[src/rtl/fetch_unit.sv]
// fetch_unit: instruction-fetch stage of the pipelined MIPS core.
// Holds the PC, drives the instruction-memory address, selects the next PC
// and owns the IF/ID pipeline register feeding decode.
// Optional feature: define FETCH_ADEL_EN to enable fetch address-error
// detection (misaligned or outside instruction memory).
module fetch_unit #(
  parameter logic [31:0] RESET_PC = 32'h0000_3000,
  parameter int          IM_WORDS = 1024
) (
  input  logic        clk,
  input  logic        reset,
  input  logic        stall,
  input  logic        flush,
  input  logic [2:0]  PC_sel,
  input  logic [31:0] npc_target,
  input  logic [31:0] jr_target,
  input  logic [31:0] instr,
  output logic [31:0] imem_addr,
  output logic [31:0] IR_D,
  output logic [31:0] PC_D,
  output logic [31:0] PC8_D,
  output logic        valid_D,
  output logic        adel_D
);

  logic [31:0] pc_q, pc_d;
  logic [31:0] ir_q, ir_d;
  logic [31:0] pcd_q, pcd_d;
  logic [31:0] pc8_q, pc8_d;
  logic        valid_q, valid_d;
  logic        fetch_adel;

`ifdef FETCH_ADEL_EN
  logic        adel_q, adel_d;
  // One past the last valid byte address; 33 bits so the bound cannot wrap.
  localparam logic [32:0] IM_LIMIT = {1'b0, RESET_PC} + (33'(IM_WORDS) * 33'd4);

  // Address error: misaligned PC or PC outside the instruction memory window.
  always_comb begin
    fetch_adel = (pc_q[1:0] != 2'b00) ||
                 (pc_q < RESET_PC) ||
                 ({1'b0, pc_q} >= IM_LIMIT);
  end
`else
  // No address checking in this build.
  always_comb begin
    fetch_adel = 1'b0;
  end
`endif

  // Next-PC selection; stall holds the PC, unknown selects fall back to PC+4.
  always_comb begin
    pc_d = pc_q + 32'd4;
    if (stall) begin
      pc_d = pc_q;
    end else begin
      case (PC_sel)
        3'd1, 3'd2: pc_d = npc_target;
        3'd3:       pc_d = jr_target;
        default:    pc_d = pc_q + 32'd4;
      endcase
    end
  end

  // IF/ID next state: stall holds everything, flush loads a bubble, else load.
  always_comb begin
    ir_d    = ir_q;
    pcd_d   = pcd_q;
    pc8_d   = pc8_q;
    valid_d = valid_q;
`ifdef FETCH_ADEL_EN
    adel_d  = adel_q;
`endif
    if (!stall) begin
      if (flush) begin
        ir_d    = 32'd0;
        pcd_d   = 32'd0;
        pc8_d   = 32'd0;
        valid_d = 1'b0;
`ifdef FETCH_ADEL_EN
        adel_d  = 1'b0;
`endif
      end else begin
        // A faulting fetch enters decode as a nop but keeps its PC for the EPC.
        ir_d    = fetch_adel ? 32'd0 : instr;
        pcd_d   = pc_q;
        pc8_d   = pc_q + 32'd8;
        valid_d = 1'b1;
`ifdef FETCH_ADEL_EN
        adel_d  = fetch_adel;
`endif
      end
    end
  end

  // PC register; reset overrides stall, flush and PC_sel.
  always_ff @(posedge clk) begin
    if (reset) begin
      pc_q <= RESET_PC;
    end else begin
      pc_q <= pc_d;
    end
  end

  // IF/ID pipeline register.
  always_ff @(posedge clk) begin
    if (reset) begin
      ir_q    <= 32'd0;
      pcd_q   <= 32'd0;
      pc8_q   <= 32'd0;
      valid_q <= 1'b0;
    end else begin
      ir_q    <= ir_d;
      pcd_q   <= pcd_d;
      pc8_q   <= pc8_d;
      valid_q <= valid_d;
    end
  end

`ifdef FETCH_ADEL_EN
  // Address-error flag travels with IR_D.
  always_ff @(posedge clk) begin
    if (reset) begin
      adel_q <= 1'b0;
    end else begin
      adel_q <= adel_d;
    end
  end
  assign adel_D = adel_q;
`else
  assign adel_D = 1'b0;
`endif

  assign imem_addr = pc_q;
  assign IR_D      = ir_q;
  assign PC_D      = pcd_q;
  assign PC8_D     = pc8_q;
  assign valid_D   = valid_q;

endmodule

[config.mk]
export PLATFORM = ihp-sg13g2
export DESIGN_NAME = fetch_unit
export DESIGN_NICKNAME = d
export VERILOG_FILES = /design/src/rtl/fetch_unit.sv
export SDC_FILE = /design/constraint.sdc
export NUM_CORES = 1
export LEC_CHECK = 0
export BUFFER_PORTS_ARGS = -buffer_cell sg13g2_buf_2
export CORE_ASPECT_RATIO = 0.7
export CORE_MARGIN = 22
export CORE_UTILIZATION = 36
export DETAILED_ROUTE_END_ITERATION = 7
export GPL_TIMING_DRIVEN = 0
export SYNTH_ARGS = -nofsm -noshare
export SYNTH_HDL_FRONTEND = slang
export SYNTH_SLANG_ARGS = --single-unit
export TNS_END_PERCENT = 100
[constraint.sdc]
create_clock -name clk -period 3.6 [get_ports clk]
set_input_delay 0.72 -clock clk [delete_from_list [all_inputs] [get_ports clk]]
set_output_delay 0.72 -clock clk [all_outputs]
set_load 0.01 [all_outputs]
Word-level counts from Yosys, hierarchy flattened
Cells that the tools add are included.

word-level totals
  flip-flop bits (word level) = 129
  bits of input ports = 103
  word-level logic and storage cells = 16

cells by class
  add/subtract/negate cells = 2
  eq/ne operators = 3
  mux-type cells = 5
  reduce and logical (&&, ||, !) cells = 1

operators with widths
  operator                                                          count
  32-bit two-way mux                                                3
  32-bit case mux with 2 select lines                               1
  32-bit by 3-bit adder with 32-bit output (second input constant)  1
  32-bit by 4-bit adder with 32-bit output (second input constant)  1
  3-bit by 2-bit == test with 1-bit output (second input constant)  2
  3-bit by 1-bit == test with 1-bit output (second input constant)  1
  2-bit OR reduction                                                1
  1-bit two-way mux                                                 1

Logic depth before layout (Yosys ltp)
Gate-level depths: netlist of run 1.

  depth after elaboration = 3
  depth in mapped cells = 8
  mapped depth without buffers = 5

Least setup slack after synthesis of run 1
Ideal clock, no wire load.

  path type = input -> register
  start point = input port PC_sel[0]
  end point = register pc_q[23] (netlist: imem_addr[23])
  data arrival time = 1.570 ns
  slack = 1.906 ns
  stages on the path = 8
  path buffers = 3
  cells stage by stage = buf_2 buf_2 buf_2 mux2_1 a22oi_1 o21ai_1 a221oi_1 nor2_1

on the way
  longest elaborated chain between the ends = 3
  elaborated cells on any way between the ends = 5
  those cells by class = eq/ne: 3; mux: 1; reduce/logical: 1

RTL lines
  item                                                                                                  line  text
  start: declaration                                                                                    14    input logic [2:0] PC_sel,
  3-bit by 1-bit == test with 1-bit output or 3-bit by 2-bit == test with 1-bit output (tied branches)  57    case (PC_sel)
  2-bit OR reduction                                                                                    57
  32-bit case mux with 2 select lines *                                                                 57
  end signal: assignment                                                                                101   pc_q <= pc_d;
  end: declaration                                                                                      26    logic [31:0] pc_q, pc_d;

Every way passes the cells marked *; elsewhere a longest branch is shown, timed or not.
A chain may end at the register's enable or synchronous reset.

Worst setup path in the final report of run 1
  start point = input port PC_sel[1]
  end point = register pc_q[7] (netlist: imem_addr[7])

Same word-level chain as after synthesis.

==> reports/metrics.cfg, run 1 <==
[outcome]
outcome=finished, violations left
violations=max-fanout violations

[clocking]
ctsRootBufferMaster=buf_8
cts_sinks=126
path_clk_slew_ps=20
cts_buffers=49
clk_latency_ps=380
post_cts_resize_count=0
cts-htree-levels=5
cts_tree=built
postCtsSetupBuffers=0
holdBufCountCts=0
max-clock-path-buffers=3

[placement]
port_buffers=229
dp_hpwl_mm=37.3
place_congestion=0.578

[synthesis]
yosysSeqAreaShare_pct=46.9
synth_area_per_cell_um2=15.4
yosys_warnings=1
ys_ff_latch=126
synth_area_um2=13200
synthCells=854
ys_types=35

[global_routing]
antenna_found_initial=0
grt_pass1_vias=7954
grt_usage_pct=10.5
grt_pass1_wl_mm=63.7
grt_start_max_net_pins=17
grt_remaining_overflow=0

[worst_hold_path]
min_path_cells=2
hp-class=reg -> reg

[layout]
fillers=2184
utilization_pct=50.1
regArea_um2=6170
final_nets=1426
multi_input_area_um2=5960
area_delta_synth_final_pct=37.7
num_antenna_cells=0
drive_gt1_share_pct=23.3

[worst_setup_path]
cp_common_cell=buf_1
criticalPathCategory=in -> reg
crit_required_ps=3840
crit_path_max_incr_delay_ps=260
reg2reg_depth=8
cp_cell_sequence=buf_2, buf_1, buf_1, nor2_1, nor2_1, buf_1, buf_1, nor3_1, o21ai_1, a21oi_1
arrival_ps=2300
critPathMaxFanout=8
end_kind=flip-flop
start_kind=primary input
slowest_stage=nor2_1

[floorplanning]
fp.dieH_um=204
fp.dieW_um=273
die-area_um2=55600
ios=233
rows=42
core_um2=36200
well_tap_count=0
initial_core_util_pct=36.4

[timing]
fin_setup_tns_ps=0
relSlewSlack_pct=80.9
min_period_ps=2060
drv_fanout=1
hold_viol_final=0
fin_skew_ps=14.8
setup_viol=0
max_freq_mhz=486
finalCritPeriodShare_pct=57.2
drv_slew=0
tightest_slew_ps=479
rsz0062_at_grt=false
holdWs_ps=280

[routing]
wl_per_cell_um=33.9
routed-wl-metal3_mm=21.7
drt-metal2-wl_mm=21.2
via_per_inst=5.88
top_layer=Metal5
ant_nets=0
routed_wl_mm=44.9
dr.pass1.iters=5
drc=0
num_vias=7779
drtIter0Drc=498
wl_metal4_mm=1.74

[power]
ir_worst_vdd_v=0.00349
p_leak_nw=1220
powerDensity_nw_per_um2=233

[job]
drv_cap=0

-- worst paths after layout --
| path | start | to | slack (ps) |
|---|---|---|---|
| worst max-delay path | PC_sel[1] | imem_addr[7] | 1540 |
| worst min-delay path | PC8_D[26] | PC8_D[26] | 280 |
| worst max register to register | imem_addr[5] | imem_addr[27] | 1720 |
| worst min register to register | PC8_D[26] | PC8_D[26] | 280 |
-- layer usage --
| metal | global-route usage, % | vias up |
|---|---|---|
| Metal4 | 0.117 | 24 |
| Metal1 | - | 3900 |
| Metal3 | 18.7 | 270 |
| Metal5 | 0 | - |
| Metal2 | 23.8 | 3585 |
-- Yosys cell counts --
| cell | instances | area (µm²) |
|---|---|---|
| xnor2_1 | 28 | 406 |
| a22oi_1 | 69 | 749 |
| nand2_1 | 85 | 617 |
| xor2_1 | 4 | 58.1 |
| or3_1 | 1 | 12.7 |
| nand2_2 | 2 | 21.8 |
| nor4_2 | 3 | 65.3 |
| nor3_1 | 15 | 136 |
| nand4_1 | 18 | 196 |
| buf_4 | 4 | 58.1 |
| inv_1 | 27 | 147 |
| nor3_2 | 1 | 16.3 |
| buf_8 | 3 | 70.8 |
| nand3_1 | 53 | 481 |
| mux2_1 | 27 | 490 |
| nand2b_1 | 7 | 63.5 |
| buf_16 | 2 | 90.7 |
| nor2b_1 | 9 | 81.6 |
| tielo | 1 | 7.26 |
| or4_1 | 1 | 14.5 |
| nand3b_1 | 1 | 12.7 |
| a21oi_1 | 78 | 708 |
| o21ai_1 | 60 | 544 |
| a21o_1 | 5 | 63.5 |
| dfrbpq_1 | 126 | 6170 |
| nor4_1 | 10 | 109 |
| or2_1 | 6 | 54.4 |
| nor2_1 | 88 | 639 |
| buf_2 | 15 | 136 |
| and4_1 | 7 | 102 |
| and3_1 | 9 | 114 |
| a221oi_1 | 8 | 116 |
| and2_1 | 10 | 90.7 |
| tiehi | 1 | 7.26 |
| buf_1 | 70 | 508 |
-- critical path, delay by kind of cell --
family,cells,cell delay [ps]
AOI/OAI and AO/OA,2,200
and+or+nand+nor,3,490
buffers and inverters,5,890
-- flip-flops by register name, indices dropped and copies added (netlist names) --
name / cells
imem_addr: 32
valid_D: 1
PC8_D: 29
IR_D: 32
PC_D: 32
-- cell type report --
type | instances | share of cell area, %
Sequential cell | 126 | 34.1
Multi-Input combinational cell | 605 | 32.9
Timing Repair Buffer | 293 | 14.0
Clock buffer | 49 | 8.30
Tie cell | 127 | 5.09
Buffer | 94 | 4.76
Inverter | 27 | 0.811
Clock inverter | 2 | 0.0601
-- cell usage in the layout, fill, tap and decap left out, drive strengths merged, types with 4 or more instances in the layout --
master,n
and4,7
and2,10
a21oi,78
o21ai,60
a221oi,8
mux2,27
a22oi,69
and3,9
nand2b,7
or2,6
a21o,5
nor2,88
buf,436
dfrbpq,126
nor2b,9
xor2,4
nor4,13
nor3,16
inv,29
nand3,53
xnor2,28
nand4,18
tiehi,126
nand2,87
-- power breakdown --
part	internal, mW	switching [mW]	total [mW]
clock	1.32	0.543	1.86
combinational	0.144	0.232	0.376
sequential	1.96	0.0213	1.98
total	3.42	0.797	4.21
-- through the flow --
step,worst slack (ps),total power [mW],instances,cell area [µm²]
floorplan,1910,2.18,979,14100
global placement,1380,2.33,1208,16100
detailed placement,1160,2.36,1272,16600
CTS,1570,4.22,1323,18100
global route,1460,4.34,1323,18100
finish,1540,4.21,1323,18100
-- cells by family (layout without fill, tap and decap cells) --
logic type | Yosys count | count (layout) | share of synthesized area (%)
XOR/XNOR | 32 | 32 | 3.53
buffers and inverters | 121 | 465 | 7.68
AO/OA/AOI/OAI | 220 | 220 | 16.6
AND/OR/NAND/NOR | 326 | 326 | 21.5
flip-flops | 126 | 126 | 46.9
multiplexers | 27 | 27 | 3.72
other | 2 | 127 | 0.110
No activity file was read; power rests on OpenSTA's default activity.
==> run 2: changes to the inputs <==
--- a/config.mk
+++ b/config.mk
@@ -5,6 +5,7 @@
 export SDC_FILE = /design/constraint.sdc
 export NUM_CORES = 1
 export LEC_CHECK = 0
+export ABC_AREA = 1
 export BUFFER_PORTS_ARGS = -buffer_cell sg13g2_buf_2
 export CORE_ASPECT_RATIO = 0.7
 export CORE_MARGIN = 22
==> constraint.sdc (replaced) <==
create_clock -name clk -period 1.96 [get_ports clk]
set_input_delay 0.392 -clock clk [delete_from_list [all_inputs] [get_ports clk]]
set_output_delay 0.392 -clock clk [all_outputs]
set_load 0.01 [all_outputs]
==> reports/metrics.cfg, run 2 <==
[timing]
finalCritPeriodShare_pct=94.0
relSlewSlack_pct=86.6  ; +5.7 points
hold_viol_final=0  ; unchanged
drv_slew=0  ; unchanged
fin_skew_ps=6.80  ; -7.96 ps
holdWs_ps=219  ; -61.4 ps
min_period_ps=1840
drv_fanout=1  ; unchanged
fin_setup_tns_ps=0  ; unchanged
rsz0062_at_grt=false
setup_viol=0  ; unchanged
tightest_slew_ps=337  ; -142 ps
max_freq_mhz=543

[global_routing]
grt_remaining_overflow=0  ; unchanged
grt_pass1_wl_mm=57.3  ; -10%
grt_usage_pct=10.2  ; -0.35 points
grt_start_max_net_pins=17  ; unchanged
antenna_found_initial=0  ; unchanged
grt_pass1_vias=7282  ; -8.4%

[worst_setup_path]
crit_required_ps=2200  ; -1640 ps
criticalPathCategory=in -> reg
end_kind=flip-flop
arrival_ps=2080  ; -220 ps
start_kind=primary input
critPathMaxFanout=8  ; unchanged

[floorplanning]
ios=233  ; unchanged
die-area_um2=51100  ; -8.1%
rows=39  ; -7.1%
initial_core_util_pct=37.1  ; +0.76 points
fp.dieH_um=196  ; -4.0%
fp.dieW_um=261  ; -4.3%
core_um2=31900  ; -12%
well_tap_count=0  ; unchanged

[layout]
num_antenna_cells=0  ; unchanged
area_delta_synth_final_pct=40.9
final_common_cell=buf_2
final_nets=1323  ; -7.2%
finalNonFillerCells=1220  ; -7.8%
layout_common_cells=241 x buf_2, 126 x dfrbpq_1, 126 x tiehi, 105 x nor2_1, 96 x nand2_1
drive_gt1_share_pct=26.4  ; +3.1 points

[routing]
drtIter0Drc=417  ; -16%
num_vias=7008  ; -9.9%
via_per_inst=5.74  ; -2.3%
routed_wl_mm=40.2  ; -11%
ant_nets=0  ; unchanged
drc=0  ; unchanged
wl_per_cell_um=32.9  ; -3.0%
dr.pass1.iters=7  ; +2

[placement]
place_congestion=0.604  ; +4.6%
port_buffers=229  ; unchanged
dp_hpwl_mm=33.1  ; -11%
dpl.cell_count=1169  ; -8.1%

[synthesis]
synth_top_cell_area_share_pct=52.1  ; +5.2 points
yosys_warnings=1  ; unchanged
synthTopCellsByArea=dfrbpq_1 52%, a22oi_1 6.5%, nor2_1 6.4%, a21oi_1 6.1%, nand2_1 5.9%
yosysSeqAreaShare_pct=52.1  ; +5.2 points
synth_most_common_cell=dfrbpq_1
synth_area_per_cell_um2=15.4  ; +0.21%
synthTopCellsByCount=126 x dfrbpq_1, 105 x nor2_1, 96 x nand2_1
synthCells=767  ; -10%
ys_ff_latch=126  ; unchanged
ys_types=30  ; -14%
ys.flop_type=dfrbpq_1
synth_area_um2=11800  ; -10%
synth_largest_area_cell=dfrbpq_1

[power]
ir_worst_vdd_v=0.0117  ; +230%
powerDensity_nw_per_um2=458  ; +97%
total_power_mw=7.65  ; +81%
p_leak_nw=1040  ; -15%

[worst_hold_path]
hp-class=in -> reg

[clocking]
clk_latency_ps=370  ; about the same
cts_buffers=49  ; unchanged
holdBufCountCts=0  ; unchanged
cts_tree=built
max-clock-path-buffers=3  ; unchanged
path_clk_slew_ps=20  ; about the same
ctsRootBufferMaster=buf_8
cts-htree-levels=5  ; unchanged
cts_sinks=126  ; unchanged

[outcome]
outcome=finished, violations left
violations=max-fanout violations

[job]
drv_cap=0  ; unchanged

[run 2: cell types whose count changed in the layout (fill, tap and decap cells not counted), moves of 10 or more]
| cell | previous run | this run |
|---|---|---|
| buf_1 | 134 | 93 |
| mux2_1 | 27 | 0 |
| xnor2_1 | 28 | 2 |
| a221oi_1 | 8 | 33 |
| nand3_1 | 53 | 32 |
| inv_1 | 29 | 48 |
| o21ai_1 | 60 | 41 |
| nor2_1 | 88 | 105 |
| nand4_1 | 18 | 6 |
| nand2_1 | 85 | 96 |
| and2_1 | 10 | 0 |
| nor4_1 | 10 | 0 |
[run 2: kinds of logic after synthesis]
| kind of cell | share of synthesized area (%) |
|---|---|
| XOR/XNOR | 0.490 |
| buffers and inverters | 7.31 |
| flip-flops | 52.1 |
| other | 0.123 |
| AND/OR/NAND/NOR | 19.9 |
| AO/OA/AOI/OAI | 20.0 |
[run 2: area by class of cell]
class / instances / area (µm²)
Inverter: 53 / 308
Tie cell: 127 / 922
Buffer: 63 / 557
Multi-Input combinational cell: 523 / 4790
Timing Repair Buffer: 277 / 2430
Sequential cell: 126 / 6170
Fill cell: 1886 / 15200
Clock inverter: 2 / 10.9
Clock buffer: 49 / 1500
[run 2: worst paths after layout]
check | startpoint | end | slack (ps) | depth (start not counted)
hold reg to reg | PC_D[16] | PC_D[16] | 300 | 2
setup / recovery | stall | PC8_D[4] | 120 | 10
setup reg to reg | imem_addr[2] | imem_addr[29] | 290 | 12
hold / removal | instr[1] | IR_D[1] | 220 | 3
[run 2: worst max-delay path: stages]
cell	delay [ps]
buf_2	80
nor2_1	60
buf_1	140
buf_1	260
buf_2	180
buf_2	200
buf_4	160
buf_1	260
nand3_1	240
a21oi_1	100
[run 2: timing repair]
action	in CTS	in global routing
setup endpoints to repair	0	5
setup buffers	0	0
gates resized for setup	0	1
[run 2: routing by layer]
metal	wire length, µm	track usage [%]
Metal5	154	0.0402
Metal4	1310	0.110
Metal3	20400	18.8
Metal2	18300	22.1
[run 2: power breakdown]
part	internal, mW	switching (mW)	total (mW)
logic	0.210	0.350	0.560
registers	3.60	0.0562	3.65
clock network	2.42	1.01	3.43
[run 2: through the flow]
stage               area [µm²]  setup slack (ps)  util [%]
floorplan                12800               745         -
global placement         14800               221      46.5
detailed placement       15200              -373      47.6
CTS                      16700              33.3      52.3
global route             16700              41.5      52.3
finish                   16700               117      52.3
==> run 3: changes to the inputs <==
--- a/config.mk
+++ b/config.mk
@@ -10,8 +10,11 @@
 export CORE_ASPECT_RATIO = 0.7
 export CORE_MARGIN = 22
 export CORE_UTILIZATION = 36
+export CTS_CLUSTER_SIZE = 6
 export DETAILED_ROUTE_END_ITERATION = 7
 export GPL_TIMING_DRIVEN = 0
+export REMOVE_ABC_BUFFERS = 1
+export SKIP_CTS_REPAIR_TIMING = 1
 export SYNTH_ARGS = -nofsm -noshare
 export SYNTH_HDL_FRONTEND = slang
 export SYNTH_SLANG_ARGS = --single-unit
==> reports/metrics.cfg, run 3 (synthesized netlist as in run 2, its figures left out) <==
[global_routing]
grt_start_max_net_pins=17  ; unchanged
antenna_found_initial=0  ; unchanged
grt_remaining_overflow=0  ; unchanged
grt_pass1_vias=7012  ; -3.7%
grt_pass1_wl_mm=54.0  ; -5.9%
grt_usage_pct=9.42  ; -0.77 points

[routing]
routed_wl_mm=36.8  ; -8.3%
num_vias=6657  ; -5.0%
drc=0  ; unchanged
drtIter0Drc=301  ; -28%
drt-metal2-wl_mm=17.8  ; -2.7%
wl_per_cell_um=31.0  ; -5.8%
routed-wl-metal3_mm=18.3  ; -10%
ant_nets=0  ; unchanged
dr.pass1.iters=5  ; -2
wl_metal4_um=686  ; -48%
via_per_inst=5.60  ; -2.4%

[layout]
final_nets=1291  ; -2.4%
drive_gt1_share_pct=26.4  ; +0.038 points
num_antenna_cells=0  ; unchanged
finalNonFillerCells=1188  ; -2.6%
final_common_cell=buf_2
layout_common_cells=238 x buf_2, 126 x dfrbpq_1, 126 x tiehi, 104 x nor2_1, 96 x nand2_1
area_delta_synth_final_pct=38.3

[timing]
hold_viol_final=0  ; unchanged
rsz0062_at_grt=false
fin_ws_ps=202  ; +85.4 ps
relSlewSlack_pct=83.9  ; -2.7 points
max_freq_mhz=569  ; +4.9%
drv_fanout=1  ; unchanged
holdWs_ps=219  ; +0.163 ps
min_period_ps=1760  ; -85.4 ps
tightest_slew_ps=404  ; +66.7 ps
drv_slew=0  ; unchanged
setup_viol=0  ; unchanged
fin_skew_ps=9.79  ; +2.99 ps
finalCritPeriodShare_pct=89.7  ; -4.4 points

[placement]
port_buffers=231  ; +0.87%
dp_hpwl_mm=29.9  ; -9.9%
dpl.cell_count=1138  ; -2.7%
place_congestion=0.590  ; -2.4%
pre_cts_slack_ps=-734  ; -361 ps

[power]
clock_power_share_pct=45.0  ; about the same
p_leak_nw=1040  ; +0.23%
powerDensity_nw_per_um2=463  ; +1.1%
ir_worst_vdd_v=0.0237  ; +100%
net-switching-power_mw=1.38  ; -2.9%
switching_share_pct=18.2  ; -0.40 points
p_int_mw=6.20  ; -0.31%
p_comb_share_pct=6.8  ; -0.5 points
p_seq_share_pct=48.2  ; +0.4 points

[worst_hold_path]
hp-class=in -> reg

[clocking]
max-clock-path-buffers=3  ; unchanged
cts_tree=built
clk_latency_ps=370  ; about the same
ctsRootBufferMaster=buf_8
cts_sinks=126  ; unchanged
cts_buffers=49  ; unchanged
cts-htree-levels=5  ; unchanged
path_clk_slew_ps=20  ; about the same

[worst_setup_path]
start_kind=primary input
criticalPathCategory=in -> reg
critical_path.top_delay_family=buffers and inverters
arrival_ps=2000  ; -80 ps
critPathMaxFanout=8  ; unchanged
cp_cell_sequence=buf_2, buf_1, buf_2, buf_2, nor2_2, buf_2, buf_2, inv_1, buf_1, nor2_1, a221oi_1, nor2_1
end_kind=flip-flop
critPathBufInv=8  ; +1
crit_required_ps=2200  ; about the same
cp_common_cell=buf_2
crit_path_max_incr_delay_ps=230  ; -30 ps
slowest_stage=buf_1

[floorplanning]
initial_core_util_pct=37.1  ; unchanged
rows=39  ; unchanged
fp.dieH_um=196  ; unchanged
well_tap_count=0  ; unchanged
core_um2=31900  ; unchanged
die-area_um2=51100  ; unchanged
fp.dieW_um=261  ; unchanged
ios=233  ; unchanged

[outcome]
violations=max-fanout violations
outcome=finished, violations left

[job]
drv_cap=0  ; unchanged

run 3: changes by cell type in the layout (fill, tap and decap cells not counted), sizes merged:
cell	previous run	this run
buf	389	357
run 3: final timing paths:
path	end	cells past startpoint	slack (ps)	startpoint
max	PC8_D[14]	12	200	stall
max reg2reg	imem_addr[19]	9	230	imem_addr[3]
min reg2reg	PC_D[21]	2	300	PC_D[21]
min	IR_D[12]	3	220	instr[12]
run 3: tightest hold or removal path, cell delays in order:
cell	delay [ps]
buf_2	60
a22oi_1	60
nor2_1	40
run 3: power by group through the flow:
stage | clock network, mW | registers [mW] | logic, mW
after floorplan | 0 | 3.69 | 0.181
after global placement | 0 | 3.69 | 0.473
after detailed placement | 0 | 3.69 | 0.514
after CTS | 3.44 | 3.66 | 0.515
after global routing | 3.57 | 3.67 | 0.576
final | 3.41 | 3.66 | 0.515
run 3: area by class of cell:
class                   instances  area [µm²]
flip-flops and latches        126        6170
tie cells                     127         922
clock inverters                 2        10.9
inverters                      53         308
repair buffers                308        2670
fillers                      1949       15500
clock buffers                  49        1500
multi-input cells             523        4800
run 3: per-layer routing:
layer	up-vias	global-route usage (%)	part of all wire [%]
Metal5	-	0	0.035
Metal3	114	17.0	50
Metal2	3052	20.9	48
Metal4	2	0.0849	1.9
Metal1	3489	-	-
run 3: metrics by stage:
step / instance area [µm²] / util, % / setup TNS (ps) / total power, mW
after detailed placement: 14900 / 46.6 / -35350 / 4.20
final: 16400 / 51.3 / 0 / 7.59
after floorplan: 12200 / - / -33460 / 3.87
after global placement: 14300 / 44.8 / -327470 / 4.16
after CTS: 16400 / 51.3 / -7980 / 7.61
after global routing: 16400 / 51.3 / 0 / 7.81
